File: config.mk
export PLATFORM = asap7
export DESIGN_NAME = spi_tx_feeder_flat
export DESIGN_NICKNAME = d
export VERILOG_FILES = /design/src/rtl/spi_tx_feeder_if.sv /design/src/rtl/spi_tx_feeder.sv /design/src/flat_wrapper.sv
export SDC_FILE = /design/constraint.sdc
export NUM_CORES = 1
export LEC_CHECK = 0
export ABC_AREA = 0
export BUFFER_PORTS_ARGS = -buffer_cell BUFx3_ASAP7_75t_R
export CORE_MARGIN = 2
export CORE_UTILIZATION = 55
export CORNER = BC
export DETAILED_ROUTE_END_ITERATION = 7
export GPL_TIMING_DRIVEN = 0
export PLACE_DENSITY_LB_ADDON = 0.25
export SYNTH_ARGS = -nofsm -noshare
export SYNTH_HDL_FRONTEND = slang
export SYNTH_SLANG_ARGS = --single-unit
File: constraint.sdc
# times in ps, capacitances in fF
create_clock -name clk -period 270 [get_ports clk]
set_input_delay 81 -clock clk [delete_from_list [all_inputs] [get_ports clk]]
set_output_delay 81 -clock clk [all_outputs]
set_load 5 [all_outputs]
File: src/rtl/spi_tx_feeder_if.sv
// Producer write port and SPI-master offer/acceptance signals of spi_tx_feeder.
// The slave modport is the feeder; the master modport is the producer plus the SPI master.
interface spi_tx_feeder_if #(
    parameter int WIDTH = 12,
    parameter int DEPTH = 8
);
    logic                     wr_en;
    logic [WIDTH-1:0]         wr_data;
    logic                     full;
    logic                     empty;
    logic [$clog2(DEPTH):0]   count;
    logic                     overflow;
    logic                     newd;
    logic [WIDTH-1:0]         din;
    logic                     cs;
    logic                     busy;
    logic [15:0]              frames_sent;

    modport master (
        output wr_en, wr_data, cs,
        input  full, empty, count, overflow, newd, din, busy, frames_sent
    );

    modport slave (
        input  wr_en, wr_data, cs,
        output full, empty, count, overflow, newd, din, busy, frames_sent
    );
endinterface

File: src/rtl/spi_tx_feeder.sv
// Buffers words in a FIFO and offers them one at a time to the SPI master, with an idle gap between frames.
// Latency: write to newd is 2 clk; a full FIFO drops the write and sets sticky overflow; newd is held until cs falls.
module spi_tx_feeder #(
    parameter int WIDTH      = 12,
    parameter int DEPTH      = 8,
    parameter int GAP_CYCLES = 4
) (
    input logic           clk,
    input logic           rst,
    spi_tx_feeder_if.slave bus
);
    localparam int AW = $clog2(DEPTH);
    localparam int CW = AW + 1;
    localparam int GW = (GAP_CYCLES > 1) ? $clog2(GAP_CYCLES) : 1;
    localparam logic [GW-1:0] GAP_LAST = GW'((GAP_CYCLES > 0) ? GAP_CYCLES - 1 : 0);
    localparam logic [CW-1:0] DEPTH_C  = CW'(DEPTH);

    typedef enum logic [1:0] {IDLE, OFFER, ACTIVE, GAP} state_t;

    state_t           state, state_nxt;
    logic [WIDTH-1:0] mem [DEPTH];
    logic [AW-1:0]    wr_ptr, rd_ptr;
    logic [CW-1:0]    count_q, count_nxt;
    logic             full_q, empty_q, ovf_q;
    logic             cs_q1, cs_s, cs_s_prev;
    logic             cs_fall, cs_rise;
    logic             push, pop;
    logic             newd_q, newd_nxt;
    logic [WIDTH-1:0] din_q, din_nxt;
    logic [15:0]      frames_q, frames_nxt;
    logic [GW-1:0]    gap_q, gap_nxt;

    assign push    = bus.wr_en & ~full_q;
    assign cs_fall = cs_s_prev & ~cs_s;
    assign cs_rise = ~cs_s_prev & cs_s;

    // cs idles high, so the synchronizer resets to 1 to avoid a false edge after reset
    always_ff @(posedge clk) begin
        if (rst) begin
            cs_q1     <= 1'b1;
            cs_s      <= 1'b1;
            cs_s_prev <= 1'b1;
        end else begin
            cs_q1     <= bus.cs;
            cs_s      <= cs_q1;
            cs_s_prev <= cs_s;
        end
    end

    always_comb begin
        count_nxt = count_q;
        case ({push, pop})
            2'b10:   count_nxt = count_q + 1'b1;
            2'b01:   count_nxt = count_q - 1'b1;
            default: count_nxt = count_q;
        endcase
    end

    always_ff @(posedge clk) begin
        if (push) mem[wr_ptr] <= bus.wr_data;
    end

    always_ff @(posedge clk) begin
        if (rst) begin
            wr_ptr  <= '0;
            rd_ptr  <= '0;
            count_q <= '0;
            full_q  <= 1'b0;
            empty_q <= 1'b1;
            ovf_q   <= 1'b0;
        end else begin
            if (push) wr_ptr <= wr_ptr + 1'b1;
            if (pop)  rd_ptr <= rd_ptr + 1'b1;
            count_q <= count_nxt;
            full_q  <= (count_nxt == DEPTH_C);
            empty_q <= (count_nxt == '0);
            if (bus.wr_en && full_q) ovf_q <= 1'b1;
        end
    end

    // The offered word stays in the FIFO until the master takes it (cs falls)
    always_comb begin
        state_nxt  = state;
        newd_nxt   = newd_q;
        din_nxt    = din_q;
        frames_nxt = frames_q;
        gap_nxt    = gap_q;
        pop        = 1'b0;
        case (state)
            IDLE: begin
                if (!empty_q) begin
                    state_nxt = OFFER;
                    newd_nxt  = 1'b1;
                    din_nxt   = mem[rd_ptr];
                end
            end
            OFFER: begin
                if (cs_fall) begin
                    newd_nxt  = 1'b0;
                    pop       = 1'b1;
                    state_nxt = ACTIVE;
                end
            end
            ACTIVE: begin
                if (cs_rise) begin
                    frames_nxt = frames_q + 16'd1;
                    gap_nxt    = '0;
                    state_nxt  = (GAP_CYCLES == 0) ? IDLE : GAP;
                end
            end
            GAP: begin
                if (gap_q == GAP_LAST) state_nxt = IDLE;
                else                   gap_nxt   = gap_q + 1'b1;
            end
            default: state_nxt = IDLE;
        endcase
    end

    always_ff @(posedge clk) begin
        if (rst) begin
            state    <= IDLE;
            newd_q   <= 1'b0;
            din_q    <= '0;
            frames_q <= '0;
            gap_q    <= '0;
        end else begin
            state    <= state_nxt;
            newd_q   <= newd_nxt;
            din_q    <= din_nxt;
            frames_q <= frames_nxt;
            gap_q    <= gap_nxt;
        end
    end

    assign bus.full        = full_q;
    assign bus.empty       = empty_q;
    assign bus.count       = count_q;
    assign bus.overflow    = ovf_q;
    assign bus.newd        = newd_q;
    assign bus.din         = din_q;
    assign bus.busy        = (state != IDLE);
    assign bus.frames_sent = frames_q;
endmodule
File: src/flat_wrapper.sv
// flat-port wrapper written by rule: the top's interface ports become plain ports
module spi_tx_feeder_flat 
#(
    parameter int WIDTH      = 12,
    parameter int DEPTH      = 8,
    parameter int GAP_CYCLES = 4
)
  (clk, rst, bus_wr_en, bus_wr_data, bus_cs, bus_full, bus_empty, bus_count, bus_overflow, bus_newd, bus_din, bus_busy, bus_frames_sent);
  spi_tx_feeder_if #(.WIDTH(WIDTH), .DEPTH(DEPTH)) bus_i ();
  input logic clk;
  input logic rst;
  input wire logic [$bits(bus_i.wr_en)-1:0] bus_wr_en;
  input wire logic [$bits(bus_i.wr_data)-1:0] bus_wr_data;
  input wire logic [$bits(bus_i.cs)-1:0] bus_cs;
  output wire logic [$bits(bus_i.full)-1:0] bus_full;
  output wire logic [$bits(bus_i.empty)-1:0] bus_empty;
  output wire logic [$bits(bus_i.count)-1:0] bus_count;
  output wire logic [$bits(bus_i.overflow)-1:0] bus_overflow;
  output wire logic [$bits(bus_i.newd)-1:0] bus_newd;
  output wire logic [$bits(bus_i.din)-1:0] bus_din;
  output wire logic [$bits(bus_i.busy)-1:0] bus_busy;
  output wire logic [$bits(bus_i.frames_sent)-1:0] bus_frames_sent;
  assign bus_i.wr_en = bus_wr_en;
  assign bus_i.wr_data = bus_wr_data;
  assign bus_i.cs = bus_cs;
  assign bus_full = bus_i.full;
  assign bus_empty = bus_i.empty;
  assign bus_count = bus_i.count;
  assign bus_overflow = bus_i.overflow;
  assign bus_newd = bus_i.newd;
  assign bus_din = bus_i.din;
  assign bus_busy = bus_i.busy;
  assign bus_frames_sent = bus_i.frames_sent;
  spi_tx_feeder #(.WIDTH(WIDTH), .DEPTH(DEPTH), .GAP_CYCLES(GAP_CYCLES)) u_core (.clk(clk), .rst(rst), .bus(bus_i));
endmodule
==> results of run 1 <==
-- metrics by stage --
step	power [uW]	utilization [%]	instances
after detailed placement	1850	60.5	902
after global routing	2770	64.1	935
after global placement	1840	60.5	902
after floorplan	1760	-	754
after CTS	2700	64.1	934
final	2700	64.1	935
-- state kept, by name, summed over array words and instances (netlist names) --
register	count
u_core.mem	96
u_core.bus.frames_sent	16
u_core.bus.din	12
u_core.bus.count	4
u_core.rd_ptr	3
u_core.wr_ptr	3
u_core.gap_q	2
u_core.state	2
u_core.bus.empty	1
u_core.bus.full	1
u_core.bus.newd	1
u_core.bus.overflow	1
u_core.cs_q1	1
u_core.cs_s	1
u_core.cs_s_prev	1
-- kinds of logic (layout without fill, tap and decap cells) --
group | Yosys count | after routing | synth area share [%]
compound gates | 185 | 185 | 20.4
buf+inv | 150 | 235 | 8.57
fa+ha+maj | 1 | 1 | 0.214
simple gates | 259 | 259 | 24.2
flops | 145 | 145 | 44.2
xor+xnor | 14 | 14 | 2.35
-- power groups by stage --
stage	Combinational, uW	Clock, uW	Sequential (uW)
4_1_cts	614	872	1220
5_1_grt	646	897	1220
3_3_place_gp	604	0	1240
6_report	617	866	1210
3_5_place_dp	611	0	1240
2_1_floorplan	525	0	1230
-- area by class of cell --
| type | count | area [um^2] |
|---|---|---|
| Sequential cell | 145 | 42.3 |
| Clock buffer | 21 | 4.55 |
| Fill cell | 889 | 61.0 |
| Tap cell | 96 | 2.80 |
| Clock inverter | 11 | 1.49 |
| Timing Repair Buffer | 53 | 4.64 |
| Multi-Input combinational cell | 459 | 45.1 |
| Buffer | 55 | 4.04 |
| Inverter | 95 | 4.16 |
-- how the worst max path moves through the flow --
stage | endpoint | slack, ps | cells past startpoint
2_1_floorplan | u_core.bus.full$_SDFF_PP0_ | 9 | 8
3_3_place_gp | u_core.bus.full$_SDFF_PP0_ | -13 | 9
3_5_place_dp | u_core.bus.full$_SDFF_PP0_ | -17 | 9
4_1_cts | u_core.bus.full$_SDFF_PP0_ | 7 | 9
5_1_grt | u_core.bus.full$_SDFF_PP0_ | 3 | 9
6_report | u_core.bus.full$_SDFF_PP0_ | 10 | 9
-- worst max-delay path: stages (launching register included) --
cell,delay (ps)
DFFHQNx1,36
BUFx3,22
AND4x1,40
AND2x2,21
FAx1,38
INVx1,9
OR5x1,31
OA21x2,16
OAI22x1,12
AND4x1,24
-- per-layer routing --
| layer | wire length [um] | vias to the layer above | share of wire (%) | track usage (%) |
|---|---|---|---|---|
| M4 | 174 | 38 | 9.4 | 2.54 |
| M3 | 929 | 360 | 50 | 15.8 |
| M2 | 720 | 3520 | 39 | 17.0 |
| M1 | - | 2629 | - | - |
| M6 | 0 | 0 | 0 | 0 |
| M5 | 34 | 0 | 1.8 | 1.96 |
| M7 | 0 | - | 0 | 0 |
-- cells in the mapped netlist --
cell type | instances | area [um^2]
OA21x2 | 56 | 5.72
OR4x1 | 11 | 1.12
XNOR2x2 | 13 | 2.08
DFFHQNx1 | 145 | 42.3
OA211x2 | 50 | 5.83
FAx1 | 1 | 0.204
XOR2x2 | 1 | 0.160
OR5x1 | 4 | 0.467
BUFx2 | 53 | 3.86
AND2x2 | 15 | 1.31
OR2x2 | 4 | 0.350
OAI22x1 | 1 | 0.146
OAI21x1 | 9 | 1.05
OR5x2 | 1 | 0.131
AND4x1 | 6 | 0.612
NAND2x1 | 111 | 9.71
BUFx3 | 2 | 0.175
OA22x2 | 1 | 0.146
INVx1 | 95 | 4.16
AOI21x1 | 3 | 0.350
NAND3x1 | 1 | 0.160
OR3x1 | 37 | 3.24
AO21x1 | 51 | 4.46
AO32x1 | 12 | 1.40
AO31x2 | 1 | 0.233
AOI211x1 | 1 | 0.175
AND3x1 | 14 | 1.22
NOR2x1 | 55 | 4.81
==> results.yml, run 1 <==
floorplan:
  coreArea_um2: 170
  die_h_um: 17.2
  num_rows: 48
  dieArea_um2: 295
  boundaryPins: 53
  start_util_pct: 56.2
  dieWidth_um: 17.2
drt:
  drc: 0
  viasPerCell: 7.00
  routed-via-count: 6547
  drt.antenna.violating_nets: 0
  dr.pass1.iters: 4
  drtIter0Drc: 155
  post_drt_wl_per_cell_um: 1.99
  wl_um: 1860
timing:
  tightest_slew_ps: 49.4
  rsz0062_at_grt: "no"
  hold_viol: 0
  period_needed_ps: 260
  final.setup.tns_ps: 0
  fmax_mhz: 3840
  setup_viol: 0
  finalWorstSetupSlack_ps: 9.59
  finalCritPeriodShare_pct: 96.4
  slew_violations: 0
  finalClockSkew_ps: 3.42
  max_slew_margin_pct: 84.5
  whs_ps: 30.0
run:
  drv_cap: 0
synth:
  yosys_warnings: 1
  syn_area_um2: 95.6
  syn_avg_cell_area_um2: 0.127
  syn_inst: 754
  synth_fp_nets: 771
  yosys_register_bits: 145
  yosysUniqueCellTypes: 28
  yosysSeqAreaShare_pct: 44.2
grt:
  grt-ovfl-total: 0
  grt_usage_pct: 7.70
  grt_first_pass_wirelength_um: 2990
  grt_pass1_vias: 6002
  grt_max_degree: 17
layout:
  layout_common_cells: "145 x DFFHQNx1, 111 x NAND2x1, 95 x INVx1, 56 x OA21x2"
  layout_commonest_cell: "DFFHQNx1"
  post-route-cell-area_um2: 109
  insertedDiodeCount: 0
  layout.nets: 843
  syn_to_final_growth_pct: 14.1
  drive_gt1_share_pct: 33.6
power_and_ir_drop:
  p_int_uw: 1940
  power_density_nw_per_um2: 24700
  ir_drop_uv: 7630
  switching_share_pct: 27.9
  p_comb_share_pct: 22.9
  switching_power_uw: 753
  seqPwrFrac_pct: 45.0
  pwr-share-clk_pct: 32.1
  p_leak_uw: 0.0728
setup_path:
  r2r_slack_ps: 10
  cp.required_ps: 322
  r2r_start: "u_core.state[1]$_SDFFE_PP0P_"
  critPathKind: "register to register"
  cp.arrival_ps: 313
  worst_r2r_endpoint: "u_core.bus.full$_SDFF_PP0_"
  start_kind: "register"
  end_kind: "register"
  cp-startpoint: "u_core.state[1]$_SDFFE_PP0P_"
  crit_fanout: 10
  reg2reg_depth: 9
cts:
  h-tree-depth: 4
  cts-root-buf: "BUFx4"
  hold_buffers: 0
  clk_latency_ps: 62
  cts-resized-gates: 0
  cts_tree: "done"
  cts_buffer_depth: 2
  cts_made_buffers: 17
  postCtsSetupBuffers: 0
  clk_pin_slew_ps: 12
  cts.sinks: 145
place:
  hpwl_um: 1410
  io_buffers: 52
  place_congestion: 0.575
  post-place-ws_ps: -16.7
  post_dp_cell_area_um2: 103
outcome:
  status: "complete, no violations"
hold_path:
  hold_start: "u_core.cs_q1$_SDFF_PP1_"
  hold_depth: 1
  whs_endpoint: "u_core.cs_s$_SDFF_PP1_"
  hp-class: "register to register"
No activity file was read; power rests on OpenSTA's default activity.
==> inputs of run 2 (changes only) <==
- CORE_UTILIZATION: 55 -> 54
- clock period: 270 -> 220 ps (I/O delays scaled with it)
==> run 2 against run 1 <==
Net effect: the flow now finishes with violations (negative setup slack); sequential power up 23%; worst setup slack worse by 31 ps; register-to-register slack worse by 31 ps; power up 24%; worst hold slack worse by 12 ps; critical path type unchanged.
==> results.yml, run 2 (synthesized netlist as in run 1, its figures left out) <==
cts:
  cts.sinks: 145
  clk_pin_slew_ps: 13
  cts_tree: "done"
  clk_latency_ps: 64
  hold_buffers: 0
  cts_made_buffers: 17
  cts-root-buf: "BUFx4"
  h-tree-depth: 4
  cts_buffer_depth: 2
drt:
  post_drt_wl_per_cell_um: 2.08
  drtIter0Drc: 146
  drt.antenna.violating_nets: 0
  drc: 0
  dr.pass1.iters: 4
  routed-via-count: 6736
  wl_um: 1970
  viasPerCell: 7.11
floorplan:
  boundaryPins: 53
  dieArea_um2: 299
  dieWidth_um: 17.3
  die_h_um: 17.3
  coreArea_um2: 171
  num_rows: 48
  start_util_pct: 55.7
timing:
  hold_viol: 0
  tightest_slew_ps: 48.5
  whs_ps: 18.5
  slew_violations: 0
  rsz0062_at_grt: "yes"
  finalCritPeriodShare_pct: 110
  finalClockSkew_ps: 4.30
  fmax_mhz: 4140
  setup_viol: 5
  max_slew_margin_pct: 84.8
  period_needed_ps: 242
  finalWorstSetupSlack_ps: -21.8
run:
  drv_cap: 0
setup_path:
  crit_chain: "BUFx6f > AND4x2 > AND2x4 > FAx1 > INVx1 > OR5x1 > OA21x2 > OAI22x1 > AND4x1"
  critPathKind: "register to register"
  end_kind: "register"
  crit_fanout: 2
  worst-path-stages: 9
  cp.arrival_ps: 294
  crit_family: "simple AND/OR/NAND/NOR gates"
  slowest_stage: "DFFHQNx1"
  reg2reg_depth: 9
  cp_num_buf_inv: 2
  critical_path.max_stage_delay_ps: 40
  start_kind: "register"
  cp.required_ps: 272
place:
  post-place-ws_ps: -51.7
  hpwl_um: 1450
  dpl.cell_count: 902
  io_buffers: 52
  post_dp_cell_area_um2: 103
  place_congestion: 0.575
layout:
  multi_input_area_um2: 45.3
  post-route-cell-area_um2: 111
  layout_commonest_cell: "DFFHQNx1"
  layout.nets: 857
  drive_gt1_share_pct: 35.6
  top_register: "u_core.mem"
  final_core_util_pct: 64.4
  n_fill_cell: 875
  layout_common_cells: "143 x DFFHQNx1, 109 x NAND2x1, 91 x INVx1, 70 x BUFx3, 56 x OA21x2"
  seqCellArea_um2: 42.3
  insertedDiodeCount: 0
  syn_to_final_growth_pct: 15.6
  largest_reg_flops: 96
  fin_cells: 947
power_and_ir_drop:
  p_leak_uw: 0.0755
  ir_drop_uv: 8580
  switching_share_pct: 27.4
  power_density_nw_per_um2: 30200
  seqPwrFrac_pct: 44.6
  p_int_uw: 2420
  p_comb_share_pct: 23.6
  pwr-share-clk_pct: 31.8
  switching_power_uw: 916
grt:
  grt_first_pass_wirelength_um: 3090
  grt_max_degree: 17
  grt_usage_pct: 7.85
  grt_pass1_vias: 6207
  grt-ovfl-total: 0
hold_path:
  hold_depth: 2
  hp-class: "primary input to register"
outcome:
  violations: "negative setup slack"
  status: "complete, but fails checks"
## run 2: changes by cell type in the layout (fill, tap and decap cells not counted), sizes merged
cell,previous run,this run
BUF,129,144
INV,104,102
CKINVDC,2,1
## run 2: layer usage
metal	part of all wire [%]	wire length, um	vias to the layer above	track usage, %
M6	0	0	0	0
M2	39	766	3702	17.3
M3	50	992	350	16.2
M4	9.2	180	29	2.95
M5	1.4	27	0	1.53
M1	-	-	2655	-
M7	0	0	-	0
## run 2: timing repair
| action | CTS | global route |
|---|---|---|
| cloned | 0 | 0 |
| gates resized for setup | 6 | 12 |
| pin swaps | 1 | 9 |
| setup buffers | 5 | 11 |
| setup endpoints to repair | 5 | 10 |
## run 2: cell type report
cell class,count,area share (%)
Tap cell,96,2.53
Buffer,55,3.76
Clock buffer,22,4.33
Inverter,95,3.81
Clock inverter,8,0.884
Multi-Input combinational cell,459,41.0
Timing Repair Buffer,67,5.41
Sequential cell,145,38.3
## run 2: power groups by stage
stage	registers, uW	logic [uW]	clock network [uW]
2_1_floorplan	1510	646	0
3_3_place_gp	1520	742	0
3_5_place_dp	1520	755	0
4_1_cts	1490	771	1070
5_1_grt	1500	820	1100
6_report	1490	787	1060
## run 2: path summary, 6_finish.rpt
| check | from | endpoint | slack, ps |
|---|---|---|---|
| worst min-delay path | bus_cs | u_core.cs_q1$_SDFF_PP1_ | 18 |
| worst max register to register | u_core.state[1]$_SDFFE_PP0P_ | u_core.bus.full$_SDFF_PP0_ | -22 |
| worst min register to register | u_core.cs_q1$_SDFF_PP1_ | u_core.cs_s$_SDFF_PP1_ | 30 |
| worst max-delay path | u_core.state[1]$_SDFFE_PP0P_ | u_core.bus.full$_SDFF_PP0_ | -22 |
## run 2: worst reg2reg max path, stage delays in order (launching register included)
cell and delay [ps]:
DFFHQNx1 40, BUFx6f 14, AND4x2 29, AND2x4 16, FAx1 38, INVx1 10
OR5x1 32, OA21x2 16, OAI22x1 14, AND4x1 24
## run 2: per-stage QoR
| step | setup TNS, ps | total power [uW] |
|---|---|---|
| 3_3_place_gp | -541 | 2260 |
| 4_1_cts | -28.1 | 3330 |
| 2_1_floorplan | -53.3 | 2160 |
| 5_1_grt | -74.9 | 3420 |
| 3_5_place_dp | -642 | 2280 |
| 6_report | -53.2 | 3340 |
==> inputs of run 3 (changes only) <==
- SKIP_CTS_REPAIR_TIMING: unset -> 1
==> run 3 against run 2 <==
Net effect: the run still ends with negative setup slack unresolved; cell count shrank 0.42%; largest power group unchanged; critical endpoint unchanged; critical path type unchanged; sequential cell count did not move; sequential power about the same.
==> results.yml, run 3 (synthesized netlist as in run 1, its figures left out) <==
outcome:
  status: "complete, but fails checks"
  violations: "negative setup slack"
grt:
  grt-ovfl-total: 0
  grt_max_degree: 17
  grt_usage_pct: 7.79
  grt_pass1_vias: 6183
  grt_first_pass_wirelength_um: 3070
cts:
  clk_latency_ps: 63
  cts_buffer_depth: 2
  cts-root-buf: "BUFx4"
  cts_tree: "done"
  cts_made_buffers: 17
  cts.sinks: 145
  h-tree-depth: 4
  clk_pin_slew_ps: 12
place:
  place_congestion: 0.575
  io_buffers: 52
  hpwl_um: 1450
  post_dp_cell_area_um2: 103
hold_path:
  hp-class: "primary input to register"
setup_path:
  critical_path.max_stage_delay_ps: 41
  crit_fanout: 6
  end_kind: "register"
  cp-startpoint: "u_core.state[1]$_SDFFE_PP0P_"
  start_kind: "register"
  cp.arrival_ps: 304
  critPathKind: "register to register"
  reg2reg_depth: 9
  cp.required_ps: 273
  critical_path.endpoint: "u_core.bus.full$_SDFF_PP0_"
  worst_r2r_endpoint: "u_core.bus.full$_SDFF_PP0_"
  r2r_start: "u_core.state[1]$_SDFFE_PP0P_"
  r2r_slack_ps: -31
  crit_chain: "BUFx6f > AND4x2 > AND2x4 > FAx1 > INVx1 > OR5x1 > OA21x2 > OAI22x1 > AND4x1"
  slowest_stage: "FAx1"
power_and_ir_drop:
  ir_drop_uv: 8560
  power_density_nw_per_um2: 30200
  p_leak_uw: 0.0748
timing:
  slew_violations: 0
  finalClockSkew_ps: 4.10
  finalWorstSetupSlack_ps: -31.0
  finalCritPeriodShare_pct: 114
  tightest_slew_ps: 48.1
  fmax_mhz: 3980
  hold_viol: 0
  period_needed_ps: 251
  setup_viol: 5
  max_slew_margin_pct: 85.0
  rsz0062_at_grt: "yes"
drt:
  drt.antenna.violating_nets: 0
  wl_um: 1940
  dr.pass1.iters: 4
  viasPerCell: 7.07
  drc: 0
  post_drt_wl_per_cell_um: 2.06
  drtIter0Drc: 117
  routed-via-count: 6671
layout:
  top_register: "u_core.mem"
  layout_commonest_cell: "DFFHQNx1"
  largest_reg_flops: 96
  n_fill_cell: 874
  insertedDiodeCount: 0
  post-route-cell-area_um2: 110
  layout.nets: 853
  final_core_util_pct: 64.1
  syn_to_final_growth_pct: 15.1
  layout_common_cells: "144 x DFFHQNx1, 111 x NAND2x1, 92 x INVx1, 65 x BUFx3, 56 x OA21x2"
  drive_gt1_share_pct: 34.8
floorplan:
  dieArea_um2: 299
  num_rows: 48
  start_util_pct: 55.7
  die_h_um: 17.3
  boundaryPins: 53
  coreArea_um2: 171
  dieWidth_um: 17.3
run:
  drv_cap: 0
## run 3: cell types whose count changed in the layout (fill, tap and decap cells not counted), sizes merged
cell and delta:
BUF -4
## run 3: final cells by class
cell class | count | area, um^2 | share of cell area [%]
inverters | 95 | 4.20 | 3.82
multi-input cells | 459 | 45.2 | 41.1
clock buffers | 22 | 4.78 | 4.35
well taps | 96 | 2.80 | 2.55
flip-flops and latches | 145 | 42.3 | 38.5
clock inverters | 8 | 0.977 | 0.888
repair buffers | 63 | 5.60 | 5.09
plain buffers | 55 | 4.14 | 3.77
## run 3: report_power, final
group / internal [uW] / switching, uW / leakage (uW) / total, uW
clock network: 642 / 421 / 0.00522 / 1060
registers: 1340 / 147 / 0.0213 / 1490
logic: 429 / 342 / 0.0483 / 771
## run 3: worst min path at each step
stage / endpoint / start / cells after the start
final: u_core.cs_q1$_SDFF_PP1_ / bus_cs / 2
after global routing: u_core.cs_q1$_SDFF_PP1_ / bus_cs / 2
after CTS: u_core.cs_q1$_SDFF_PP1_ / bus_cs / 2
after detailed placement: u_core.cs_s$_SDFF_PP1_ / u_core.cs_q1$_SDFF_PP1_ / 1
after global placement: u_core.cs_s$_SDFF_PP1_ / u_core.cs_q1$_SDFF_PP1_ / 1
after floorplan: u_core.cs_s$_SDFF_PP1_ / u_core.cs_q1$_SDFF_PP1_ / 1
## run 3: stage by stage
step / power, uW / worst slack [ps] / instances / TNS, ps / hold slack, ps
2_1_floorplan: 2160 / -24.7 / 754 / -53.3 / 30.4
3_3_place_gp: 2260 / -45.8 / 902 / -541 / 31.0
3_5_place_dp: 2280 / -51.7 / 902 / -642 / 31.5
4_1_cts: 3320 / -34.8 / 932 / -88.1 / 17.5
5_1_grt: 3400 / -36.7 / 943 / -119 / 15.4
6_report: 3320 / -31.0 / 943 / -89.0 / 18.6
## run 3: routing by layer
layer / part of all wire, % / wire [um] / vias up / GRT usage, %
M5: 1.3 / 25 / 0 / 1.47
M7: 0 / 0 / - / 0
M3: 51 / 980 / 358 / 16.1
M1: - / - / 2647 / -
M2: 39 / 751 / 3637 / 17.2
M6: 0 / 0 / 0 / 0
M4: 9.3 / 181 / 29 / 2.94
## run 3: worst max-delay path: cells and delay by family (launching register included)
family                   cells  cell delay (ps)
flip-flops                   1               40
buffers and inverters        2               24
AND/OR/NAND/NOR              4              106
AO/OA/AOI/OAI                2               29
adder cells (fa/ha/maj)      1               41
